**config.mk**
```make
export PLATFORM = asap7
export DESIGN_NAME = alu_issue_ctrl
export DESIGN_NICKNAME = d
export VERILOG_FILES = /design/src/rtl/alu_issue_ctrl.sv
export SDC_FILE = /design/constraint.sdc
export NUM_CORES = 1
export LEC_CHECK = 0
export BUFFER_PORTS_ARGS = -buffer_cell BUFx2_ASAP7_75t_R
export CAP_MARGIN = 20
export CORE_MARGIN = 2
export CORE_UTILIZATION = 40
export CORNER = WC
export CTS_CLUSTER_SIZE = 12
export DETAILED_ROUTE_END_ITERATION = 8
export GPL_ROUTABILITY_DRIVEN = 0
export PLACE_DENSITY = 0.69
export SYNTH_ARGS = -nofsm -noshare
export SYNTH_HDL_FRONTEND = slang
export SYNTH_SLANG_ARGS = --single-unit
```
**constraint.sdc**
```tcl
# times in ps, capacitances in fF
create_clock -name clock -period 330 [get_ports clock]
set_clock_uncertainty 10 [all_clocks]
set_input_delay 0 -clock clock [delete_from_list [all_inputs] [get_ports clock]]
set_output_delay 0 -clock clock [all_outputs]
set_load 2 [all_outputs]
```
**src/rtl/alu_issue_ctrl.sv**
```systemverilog
// Issue controller for alu_32: accepts one decoded operation, pulses start,
// waits for finished (or times out) and holds the classified response for writeback.
module alu_issue_ctrl #(
  parameter int unsigned TIMEOUT_CYCLES = 16,
  parameter int unsigned COUNT_WIDTH    = 16
) (
  input  logic                   clock,
  input  logic                   reset,
  input  logic                   req_valid,
  output logic                   req_ready,
  input  logic [4:0]             req_control,
  input  logic [31:0]            req_a,
  input  logic [31:0]            req_b,
  input  logic [4:0]             req_dest,
  output logic                   alu_start,
  output logic [4:0]             alu_control,
  output logic [31:0]            alu_input_a,
  output logic [31:0]            alu_input_b,
  input  logic                   alu_finished,
  input  logic [31:0]            alu_result,
  input  logic                   alu_zero,
  input  logic                   alu_cout,
  input  logic                   alu_err_overflow,
  input  logic                   alu_err_invalid_control,
  output logic                   rsp_valid,
  input  logic                   rsp_ready,
  output logic [31:0]            rsp_result,
  output logic [4:0]             rsp_dest,
  output logic                   rsp_zero,
  output logic                   rsp_cout,
  output logic [1:0]             rsp_exc,
  output logic [COUNT_WIDTH-1:0] ops_completed,
  output logic [1:0]             dbg_state
);

  // Handshakes: a transfer happens on a rising edge where valid and ready are
  // both high; valid never waits on ready, and payload is held while valid is
  // high and ready is low.

  // Encoding is visible on dbg_state: 0 IDLE, 1 ISSUE, 2 WAIT, 3 RESP.
  typedef enum logic [1:0] {
    S_IDLE  = 2'd0,
    S_ISSUE = 2'd1,
    S_WAIT  = 2'd2,
    S_RESP  = 2'd3
  } state_t;

  localparam logic [1:0] EXC_NONE     = 2'b00;
  localparam logic [1:0] EXC_OVERFLOW = 2'b01;
  localparam logic [1:0] EXC_INVALID  = 2'b10;
  localparam logic [1:0] EXC_TIMEOUT  = 2'b11;

  // The counter holds the number of WAIT cycles already spent, so the last
  // allowed WAIT cycle is the one where it equals TIMEOUT_CYCLES-1.
  localparam logic [7:0] WAIT_LAST = 8'(TIMEOUT_CYCLES - 1);

  state_t     state_q;
  state_t     state_d;
  logic [7:0] wait_cnt_q;
  logic [4:0] dest_q;

  logic       accept;
  logic       capture;
  logic       timeout;
  logic       rsp_done;

  always_ff @(posedge clock) begin
    if (reset) begin
      state_q <= S_IDLE;
    end else begin
      state_q <= state_d;
    end
  end

  always_comb begin
    state_d   = state_q;
    req_ready = 1'b0;
    alu_start = 1'b0;
    rsp_valid = 1'b0;
    accept    = 1'b0;
    capture   = 1'b0;
    timeout   = 1'b0;
    rsp_done  = 1'b0;
    case (state_q)
      S_IDLE: begin
        req_ready = 1'b1;
        if (req_valid) begin
          accept  = 1'b1;
          state_d = S_ISSUE;
        end
      end
      S_ISSUE: begin
        alu_start = 1'b1;
        state_d   = S_WAIT;
      end
      S_WAIT: begin
        // A completion in the final allowed cycle beats the timeout.
        if (alu_finished) begin
          capture = 1'b1;
          state_d = S_RESP;
        end else if (wait_cnt_q == WAIT_LAST) begin
          timeout = 1'b1;
          state_d = S_RESP;
        end
      end
      S_RESP: begin
        rsp_valid = 1'b1;
        if (rsp_ready) begin
          rsp_done = 1'b1;
          state_d  = S_IDLE;
        end
      end
      default: state_d = S_IDLE;
    endcase
  end

  always_ff @(posedge clock) begin
    if (reset) begin
      wait_cnt_q    <= '0;
      dest_q        <= '0;
      alu_control   <= '0;
      alu_input_a   <= '0;
      alu_input_b   <= '0;
      rsp_result    <= '0;
      rsp_zero      <= 1'b0;
      rsp_cout      <= 1'b0;
      rsp_exc       <= EXC_NONE;
      ops_completed <= '0;
    end else begin
      if (accept) begin
        alu_control <= req_control;
        alu_input_a <= req_a;
        alu_input_b <= req_b;
        dest_q      <= req_dest;
      end

      if (state_q == S_ISSUE) begin
        wait_cnt_q <= '0;
      end else if (state_q == S_WAIT) begin
        wait_cnt_q <= wait_cnt_q + 8'd1;
      end

      if (capture) begin
        rsp_result <= alu_result;
        rsp_zero   <= alu_zero;
        rsp_cout   <= alu_cout;
        if (alu_err_invalid_control) begin
          rsp_exc <= EXC_INVALID;
        end else if (alu_err_overflow) begin
          rsp_exc <= EXC_OVERFLOW;
        end else begin
          rsp_exc <= EXC_NONE;
        end
      end else if (timeout) begin
        rsp_result <= '0;
        rsp_zero   <= 1'b0;
        rsp_cout   <= 1'b0;
        rsp_exc    <= EXC_TIMEOUT;
      end

      // Wraps silently at 2^COUNT_WIDTH.
      if (rsp_done) begin
        ops_completed <= ops_completed + COUNT_WIDTH'(1);
      end
    end
  end

  assign rsp_dest  = dest_q;
  assign dbg_state = state_q;

endmodule

```
==> results of run 1 <==
[worst max-delay path, cell delays in order (launching register included)]
cell and delay (ps):
DFFHQNx1 81, BUFx3 36, OR2x6 44, OR4x1 79, OR5x1 80, OAI21x1 15
[final cells by class]
| type | instances | area (um^2) |
|---|---|---|
| Sequential cell | 136 | 39.7 |
| Tap cell | 110 | 3.21 |
| Multi-Input combinational cell | 285 | 30.5 |
| Clock inverter | 9 | 0.773 |
| Timing Repair Buffer | 781 | 60.8 |
| Fill cell | 925 | 74.5 |
| Inverter | 137 | 8.41 |
| Clock buffer | 22 | 4.23 |
[power groups by stage]
stage / Clock (uW) / Sequential [uW] / Combinational (uW)
after floorplan: 0 / 447 / 175
after detailed placement: 0 / 448 / 194
after CTS: 380 / 435 / 248
after global routing: 392 / 437 / 312
final: 377 / 436 / 300
after global placement: 0 / 447 / 193
[through the flow]
stage / cell area [um^2] / hold slack, ps / worst slack (ps) / setup TNS (ps) / cells
floorplan: 92.9 / 6.92 / -50.0 / -2239 / 713
global placement: 105 / 31.5 / -36.7 / -730 / 973
detailed placement: 105 / 31.9 / -39.6 / -900 / 973
CTS: 128 / -84.1 / -37.3 / -3101 / 1226
global route: 148 / 1.71 / -45.2 / -4412 / 1480
finish: 148 / 7.64 / -40.2 / -3398 / 1480
[cells by family after synthesis]
| group | after synthesis | share of synthesized area (%) |
|---|---|---|
| DFF | 136 | 43.8 |
| xor gates and xnor gates | 5 | 0.887 |
| and+or+nand+nor | 69 | 7.37 |
| AOI/OAI and AO/OA | 211 | 25.2 |
| buffers and inverters | 292 | 22.7 |
[cells in the mapped netlist (2+ instances only)]
library cell / n / share of area [%]
AND3x1: 13 / 1.3
AO21x1: 80 / 7.7
AND2x2: 7 / 0.68
AO32x1: 34 / 4.4
DFFHQNx1: 136 / 44
BUFx3: 34 / 3.3
OA31x2: 2 / 0.48
OR4x1: 9 / 1.0
XOR2x2: 2 / 0.35
OAI21x1: 5 / 0.64
OA211x2: 76 / 9.8
OR5x1: 4 / 0.52
OR2x2: 8 / 0.77
BUFx2: 112 / 9.0
AND4x1: 2 / 0.23
NOR2x1: 6 / 0.58
XNOR2x2: 3 / 0.53
INVx6: 30 / 3.9
INVx1: 104 / 5.0
OR3x1: 6 / 0.58
AOI221x1: 3 / 0.68
OA21x2: 6 / 0.68
BUFx6f: 4 / 0.64
NAND2x1: 9 / 0.87
BUFx4f: 5 / 0.64
AOI21x1: 3 / 0.39
[sequential cells by signal, indices dropped and copies added (netlist names)]
register       cells
rsp_zero           1
rsp_exc            2
wait_cnt_q         8
rsp_cout           1
rsp_dest           5
alu_input_a       32
ops_completed     16
dbg_state          2
rsp_result        32
alu_control        5
alu_input_b       32
[what timing repair did]
action | 4_1_cts | 5_1_grt
endpoints found under the setup margin | 118 | 140
hold endpoints to repair | 128 | 128
pin swaps | 16 | 16
cloned | 5 | 2
hold buffers | 206 | 245
resized for setup | 65 | 22
setup buffers | 13 | 8
[routing by layer]
layer  vias up  track usage (%)
M1        3574                -
M2        4783             17.3
M3         788             15.5
M4         145             4.49
M5           0             3.01
M6           0                0
M7           -                0
[worst min-delay path by stage]
| stage | endpoint | depth (start not counted) | from | slack [ps] |
|---|---|---|---|---|
| 3_5_place_dp | rsp_result[5]$_SDFFE_PP0P_ | 2 | alu_result[5] | 32 |
| 4_1_cts | alu_input_b[15]$_SDFFE_PP0P_ | 2 | req_b[15] | -84 |
| 6_report | rsp_exc[0]$_SDFFE_PP0P_ | 5 | alu_finished | 8 |
| 3_3_place_gp | rsp_result[29]$_SDFFE_PP0P_ | 2 | alu_result[29] | 32 |
| 2_1_floorplan | rsp_exc[0]$_SDFFE_PP0P_ | 2 | alu_err_overflow | 7 |
| 5_1_grt | rsp_zero$_SDFFE_PP0P_ | 6 | alu_zero | 2 |
==> out/qor.txt, run 1 <==
Synthesized area per cell -> 0.127 um^2
FFs w/ async S/R, synth -> 0%
DIE HEIGHT -> 19.0 um
Commonest non-fill, non-tap cell in the layout -> BUFx2
Std-Cell Core Area -> 222 um^2
Mapped Area -> 90.5 um^2
Crit path time final -> 370 ps
Slew Limit Headroom -> 66.6%
DRT M2 WL -> 1020 um
WL final -> 3170 um
CTS tree -> done
Synth warn -> 1
N_diodes -> 0
Die ar. -> 362 um^2
Outcome -> finished with violations
Chip width -> 19.0 um
Setup crit end -> ops_completed[12]$_SDFFE_PP0P_
Share of layout cells above drive strength 1 -> 70.1%
CTS Sinks -> 136
DR WL M3 -> 1600 um
Most frequent cells in the layout -> BUFx2, DFFHQNx1, INVx1, AO21x1, OA211x2
Final WS setup -> -40.2 ps
Wire length on M4 -> 397 um
DP HPWL -> 1700 um
Syn Inst Count -> 713
Fmax -> 2700 MHz
Reg2Reg Setup Slack -> -40 ps
Worst Setup End Kind -> flip-flop
Port buffer count -> 245
Initial Utilization -> 40.7%
Grt total ovfl -> 0
Number of global-route vias before repair -> 7397
CP arrival -> 457 ps
First-pass GRT wire length -> 3860 um
Unrepaired setup endpoints after global routing -> true
Detailed Route Iter0 Violations -> 204
WS Path Type -> reg2reg
HP Class -> in2reg
WP data required -> 417 ps
P_sw -> 298 uW
Seq/Total Area, Yosys -> 43.8%
Largest net degree at the start of global routing -> 54
Via count -> 9290
Post-layout util -> 66.5%
DRT antenna net count -> 0
Worst Path Max Fanout -> 5
PwrDens -> 7540 nW/um^2
Via density -> 6.28
CTS H-tree lvls -> 4
First-pass DRT Iterations -> 4
I/O pins -> 246
Max Slew Vio Count -> 0
Distinct cells, synth -> 36
Wire per inst -> 2.14 um
Num CTS Buffers -> 17
Slew @ Worst Pin -> 107 ps
Sw Ratio -> 26.7%
Reg2reg start -> dbg_state[0]$_SDFFE_PP0P_
Area delta synth->final -> 63.2%
Final setup fails -> 135
Clock Path Buffers -> 2
Worst R2R End -> ops_completed[12]$_SDFFE_PP0P_
Worst-path clk slew -> 22 ps
Period utilisation layout -> 112%
Hold Violations, Final -> 0
Reg power frac -> 39.2%
Flops & latches, synth -> 136
Worst Setup Start Kind -> flip-flop
Worst reg2reg path depth -> 5
Combinational share of power -> 27.0%
Failing checks -> setup timing
Top Layer Used -> M5
Clk root buf -> BUFx4
Leakage -> 2.12 uW
Internal power -> 813 uW
Worst skew pair latency -> 123 ps
Final Power -> 1110 uW
Clk network pwr share -> 33.9%
Top FF cell, synth -> DFFHQNx1
Syn_nets -> 828
Worst IR Drop VDD -> 0.00374 V
Max Cap Violations -> 0
Total GRT Usage -> 8.19%
NumNets Final -> 1473
DRC viols -> 0
Core Rows -> 55
Critical Path Start -> dbg_state[0]$_SDFFE_PP0P_
Note: power is estimated with default switching activity, not from simulation.
==> run 2: changes to the inputs <==
--- a/config.mk
+++ b/config.mk
@@ -14,6 +14,8 @@
 export DETAILED_ROUTE_END_ITERATION = 8
 export GPL_ROUTABILITY_DRIVEN = 0
 export PLACE_DENSITY = 0.69
+export SKIP_CTS_REPAIR_TIMING = 1
 export SYNTH_ARGS = -nofsm -noshare
 export SYNTH_HDL_FRONTEND = slang
 export SYNTH_SLANG_ARGS = --single-unit
+export TNS_END_PERCENT = 10
==> out/qor.txt, run 2 (same netlist as run 1, synthesis figures left out) <==
Outcome -> finished with violations
Failing checks -> hold timing, setup timing
Clock Path Buffers -> 2 (unchanged)
Worst Setup End Kind -> flip-flop
Grt total ovfl -> 0 (unchanged)
NumNets Final -> 1202 (-18%)
Share of layout cells above drive strength 1 -> 62.6% (-7.4 points)
Unrepaired setup endpoints after global routing -> true
Port buffer count -> 245 (unchanged)
Area of the multi-input gates -> 30.5 um^2 (-0.29%)
DR WL M3 -> 1130 um (-29%)
Slowest stage delay, CP -> 97 ps (+15 ps)
Min-delay src -> alu_err_invalid_control
Critical path's top delay family -> simple AND/OR/NAND/NOR gates
Die ar. -> 362 um^2 (unchanged)
Detailed Route Iter0 Violations -> 194 (-4.9%)
HP Class -> in2reg
Critical Path Start -> dbg_state[1]$_SDFFE_PP0P_
Largest regs -> alu_input_a: 32 flops, alu_input_b: 32 flops, rsp_result: 32 flops
WL final -> 2450 um (-23%)
Worst Setup Start Kind -> flip-flop
WS Path Type -> reg2reg
Num CTS Buffers -> 17 (unchanged)
Slew @ Worst Pin -> 146 ps (+39.1 ps)
CTS tree -> done
Wire per inst -> 2.02 um (-5.4%)
Worst skew pair latency -> 122 ps (about the same)
Register Area -> 39.7 um^2 (unchanged)
Commonest non-fill, non-tap cell in the layout -> BUFx2
Post-layout util -> 57.4% (-9.1 points)
Worst Path Max Fanout -> 5 (unchanged)
Max Cap Violations -> 0 (unchanged)
Final WS setup -> -40.4 ps (-0.218 ps)
Chip width -> 19.0 um (unchanged)
Filler cells -> 1062 (+15%)
N_diodes -> 0 (unchanged)
Via count -> 7581 (-18%)
Most frequent cells in the layout -> BUFx2, DFFHQNx1, INVx1, AO21x1, OA211x2
Leakage -> 1.83 uW (-14%)
Finished Layout Cells -> 1210 (-18%)
Final setup fails -> 78 (-42%)
Number of global-route vias before repair -> 6120 (-17%)
Tightest hold margin -> -82.0 ps (-89.6 ps)
DRT antenna net count -> 0 (unchanged)
Max stage delay cell, worst path -> DFFHQNx1
Worst path bufs/invs -> 0 (-1)
WP data required -> 416 ps (about the same)
Largest net degree at the start of global routing -> 71 (+31%)
DP HPWL -> 1710 um (+0.87%)
Initial Utilization -> 40.7% (unchanged)
Period utilisation layout -> 112% (about the same)
First-pass DRT Iterations -> 4 (unchanged)
Worst IR Drop VDD -> 0.00398 V (+6.4%)
I/O pins -> 246 (unchanged)
Final Power -> 1110 uW (about the same)
Max Slew Vio Count -> 0 (unchanged)
First-pass GRT wire length -> 3320 um (-14%)
Total GRT Usage -> 7.19% (-1.0 points)
Std-Cell Core Area -> 222 um^2 (unchanged)
Crit path time final -> 370 ps (+0.218 ps)
PwrDens -> 8740 nW/um^2 (+16%)
Area delta synth->final -> 40.8%
Reg2reg start -> dbg_state[1]$_SDFFE_PP0P_
Wire length on M4 -> 249 um (-37%)
Slew Limit Headroom -> 54.4% (-12 points)
DIE HEIGHT -> 19.0 um (unchanged)
CTS Sinks -> 136 (unchanged)
Hold Violations, Final -> 130 (+130)
Cells along the critical path -> OR2x2, OR4x1, OR5x1, OAI21x1
CP arrival -> 456 ps (about the same)
Clk root buf -> BUFx4
DRC viols -> 0 (unchanged)
Dpl cells -> 970 (-0.31%)
CTS H-tree lvls -> 4 (unchanged)
Core Rows -> 55 (unchanged)
Fmax -> 2700 MHz (about the same)
Via density -> 6.27 (-0.19%)
DRT M2 WL -> 842 um (-18%)
Worst-path clk slew -> 23 ps (about the same)
==> run 2: cell types whose count changed in the layout (fill, tap and decap cells not counted), sizes merged <==
cell,change
BUF,-270
==> run 2: path summary, 6_finish.rpt <==
check | to | slack (ps) | depth (start not counted)
worst min-delay path | rsp_exc[1]$_SDFFE_PP0P_ | -82 | 3
worst max register to register | ops_completed[12]$_SDFFE_PP0P_ | -40 | 4
worst max-delay path | ops_completed[12]$_SDFFE_PP0P_ | -40 | 4
worst min register to register | rsp_exc[1]$_SDFFE_PP0P_ | 77 | 1
==> run 2: worst register-to-register path, stage by stage (launching register included) <==
cell and delay (ps):
DFFHQNx1 97, OR2x2 59, OR4x1 81, OR5x1 83, OAI21x1 15
==> run 2: report_power, final <==
group / leakage (uW) / switching, uW / internal (uW)
registers: 0.365 / 10.7 / 424
clock network: 0.124 / 165 / 274
logic: 1.34 / 105 / 134
==> run 2: area by class of cell <==
class / instances / share of cell area (%)
multi-input combinational: 285 / 23.9
tap: 110 / 2.52
clock buffer: 23 / 4.09
sequential: 136 / 31.1
clock inverter: 9 / 0.664
timing repair buffer: 510 / 31.1
inverter: 137 / 6.57
==> run 2: metrics by stage <==
step	worst slack, ps	instance area, um^2	TNS [ps]
2_1_floorplan	-50.7	90.5	-4126
3_3_place_gp	-37.9	104	-501
3_5_place_dp	-37.8	104	-504
4_1_cts	-56.5	110	-929
5_1_grt	-49.2	127	-1873
6_report	-40.4	127	-1135
==> run 2: per-layer routing <==
metal	track usage, %	share of wire [%]	up-vias
M3	12.4	46	508
M5	5.70	9.2	0
M4	3.85	10	175
M7	0	0	-
M6	0	0	0
M2	13.9	34	3865
M1	-	-	3033
==> run 3: changes to the inputs <==
--- a/config.mk
+++ b/config.mk
@@ -5,6 +5,7 @@
 export SDC_FILE = /design/constraint.sdc
 export NUM_CORES = 1
 export LEC_CHECK = 0
+export ABC_AREA = 1
 export BUFFER_PORTS_ARGS = -buffer_cell BUFx2_ASAP7_75t_R
 export CAP_MARGIN = 20
 export CORE_MARGIN = 2
@@ -13,7 +14,7 @@
 export CTS_CLUSTER_SIZE = 12
 export DETAILED_ROUTE_END_ITERATION = 8
 export GPL_ROUTABILITY_DRIVEN = 0
-export PLACE_DENSITY = 0.69
+export PLACE_DENSITY = 0.68
 export SKIP_CTS_REPAIR_TIMING = 1
 export SYNTH_ARGS = -nofsm -noshare
 export SYNTH_HDL_FRONTEND = slang
==> out/qor.txt, run 3 <==
Outcome -> finished with violations
Failing checks -> hold timing, setup timing
CTS tree -> done
Num CTS Buffers -> 17 (unchanged)
Syn_nets -> 904 (+9.2%)
Grt total ovfl -> 0 (unchanged)
Tightest hold margin -> -76.3 ps (+5.72 ps)
Worst skew pair latency -> 124 ps (+2 ps)
Simple-Gate Fraction of Synth Area -> 19.4% (+12 points)
DRC viols -> 0 (unchanged)
Synth warn -> 1 (unchanged)
Crit path time final -> 365 ps (-5.41 ps)
Worst Setup Start Kind -> flip-flop
Unrepaired setup endpoints after global routing -> true
HP Class -> in2reg
Adder-cell share of the synthesized area -> 0% (unchanged)
Max Slew Vio Count -> 0 (unchanged)
Post-synthesis compound-gate area fraction -> 20.6% (-4.5 points)
Chip width -> 19.6 um (+3.2%)
DRT antenna net count -> 0 (unchanged)
Final setup fails -> 81 (+3.8%)
Number of global-route vias before repair -> 6703 (+9.5%)
WL final -> 2660 um (+8.6%)
N_diodes -> 0 (unchanged)
Wire per inst -> 2.00 um (-1.2%)
Most frequent cells in the layout -> BUFx2, INVx1, DFFHQNx1, OA211x2, OR4x1
CTS Sinks -> 136 (unchanged)
Slew Limit Headroom -> 43.2% (-11 points)
Commonest non-fill, non-tap cell in the layout -> BUFx2
Fmax -> 2740 MHz (+1.5%)
Worst-path clk slew -> 26 ps (+2 ps)
Top FF cell, synth -> DFFHQNx1
Worst IR Drop VDD -> 0.00456 V (+15%)
Synthesized area per cell -> 0.124 um^2 (-2.2%)
CP arrival -> 469 ps (+12 ps)
Worst Path Max Fanout -> 5 (unchanged)
WS Path Type -> reg2reg
Area delta synth->final -> 40.7% (about the same)
Xor and xnor fraction of the mapped netlist area -> 0% (-0.89 points)
Total GRT Usage -> 7.40% (+0.21 points)
Top cells by area, synth -> DFFHQNx1, OA211x2, OR4x1, INVx1, BUFx2
DP HPWL -> 1830 um (+6.9%)
Period utilisation layout -> 111% (-1.6 points)
Via count -> 8417 (+11%)
Area leader, netlist -> DFFHQNx1
Largest regs -> alu_input_a: 32 flops, alu_input_b: 32 flops, rsp_result: 32 flops
First-pass DRT Iterations -> 4 (unchanged)
Main combinational cell family by area after synthesis -> compound AO/OA/AOI/OAI gates
Port buffer count -> 245 (unchanged)
PwrDens -> 8550 nW/um^2 (-2.2%)
First-pass GRT wire length -> 3660 um (+10%)
Most frequent cell after synthesis -> INVx1
Final WS setup -> -35.0 ps (+5.41 ps)
Detailed Route Iter0 Violations -> 150 (-23%)
Syn Inst Count -> 789 (+11%)
Slew @ Worst Pin -> 182 ps (+35.8 ps)
Synth top cells by count -> INVx1, DFFHQNx1, OA211x2, OR4x1, BUFx2
Initial Utilization -> 40.9% (+0.20 points)
I/O pins -> 246 (unchanged)
Largest net degree at the start of global routing -> 48 (-32%)
Mapped Area -> 97.9 um^2 (+8.3%)
Seq/Total Area, Yosys -> 40.5% (-3.3 points)
NumNets Final -> 1318 (+9.7%)
Share of layout cells above drive strength 1 -> 54.6% (-8.0 points)
Via density -> 6.33 (+1.0%)
CTS H-tree lvls -> 4 (unchanged)
DP Worst Slack -> -12.7 ps (+25.2 ps)
WP data required -> 434 ps (+18 ps)
Std-Cell Core Area -> 239 um^2 (+7.8%)
Setup_tns -> -777 ps (+358 ps)
Flops & latches, synth -> 136 (unchanged)
Distinct cells, synth -> 28 (-22%)
Leakage -> 1.80 uW (-1.5%)
Hold Violations, Final -> 111 (-15%)
Clk root buf -> BUFx4
Max Cap Violations -> 0 (unchanged)
Synth top area share -> 40.5% (-3.3 points)
Worst Setup End Kind -> flip-flop
DIE HEIGHT -> 19.6 um (+3.2%)
FFs w/ async S/R, synth -> 0% (unchanged)
Clock Path Buffers -> 2 (unchanged)
Die ar. -> 386 um^2 (+6.5%)
Core Rows -> 57 (+3.6%)
run 3: cell types whose count changed in the layout (fill, tap and decap cells not counted), sizes merged, moves of 34 or more:
cell / before / now
OR4: 9 / 75
AO21: 81 / 10
OAI21: 5 / 41
NAND2: 9 / 54
AO32: 34 / 0
AOI21: 3 / 42
run 3: path summary, 6_finish.rpt:
check	start	endpoint	slack (ps)	depth (start not counted)
worst max-delay path	dbg_state[1]$_SDFFE_PP0P_	ops_completed[14]$_SDFFE_PP0P_	-35	7
worst min-delay path	alu_err_invalid_control	rsp_exc[1]$_SDFFE_PP0P_	-76	4
worst max register to register	dbg_state[1]$_SDFFE_PP0P_	ops_completed[14]$_SDFFE_PP0P_	-35	7
worst min register to register	rsp_exc[0]$_SDFFE_PP0P_	rsp_exc[0]$_SDFFE_PP0P_	68	1
run 3: area by class of cell:
| cell class | count | area [um^2] |
|---|---|---|
| multi-input combinational | 366 | 39.2 |
| sequential | 136 | 39.7 |
| fill | 1129 | 102 |
| inverter | 152 | 6.90 |
| clock inverter | 13 | 3.21 |
| timing repair buffer | 530 | 41.5 |
| tap | 114 | 3.32 |
| clock buffer | 19 | 4.01 |
run 3: worst max-delay path, stage by stage (launching register included):
cell      delay, ps
DFFHQNx2        110
BUFx3            43
NOR2x2           22
AND3x1           60
BUFx2            45
NAND3x1          22
OAI21x1          24
NOR2x1           20
run 3: power by group:
group	switching, uW	leakage (uW)	total [uW]	internal [uW]
Sequential	10.5	0.365	451	440
Clock	196	0.115	424	228
Combinational	151	1.32	303	151
run 3: metrics by stage:
stage	hold WS (ps)	cells	area (um^2)	power [uW]	util, %
after floorplan	4.17	789	97.9	678	-
after global placement	32.3	1069	112	714	46.9
after detailed placement	33.0	1069	112	715	46.9
after CTS	-103	1101	120	1130	50.0
after global routing	-82.8	1330	138	1210	57.6
final	-76.3	1330	138	1180	57.6
run 3: cell families (layout without fill, tap and decap cells):
logic type,after synthesis,in the layout
buf+inv,287,714
simple gates,191,191
compound gates,175,175
flops,136,136
run 3: metal layers:
layer	vias to the layer above	global-route usage (%)	routed length (um)
M7	-	0	0
M6	0	0	0
M5	0	4.12	160
M4	133	6.08	388
M3	577	12.1	1190
M2	4352	14.8	925
M1	3355	-	-
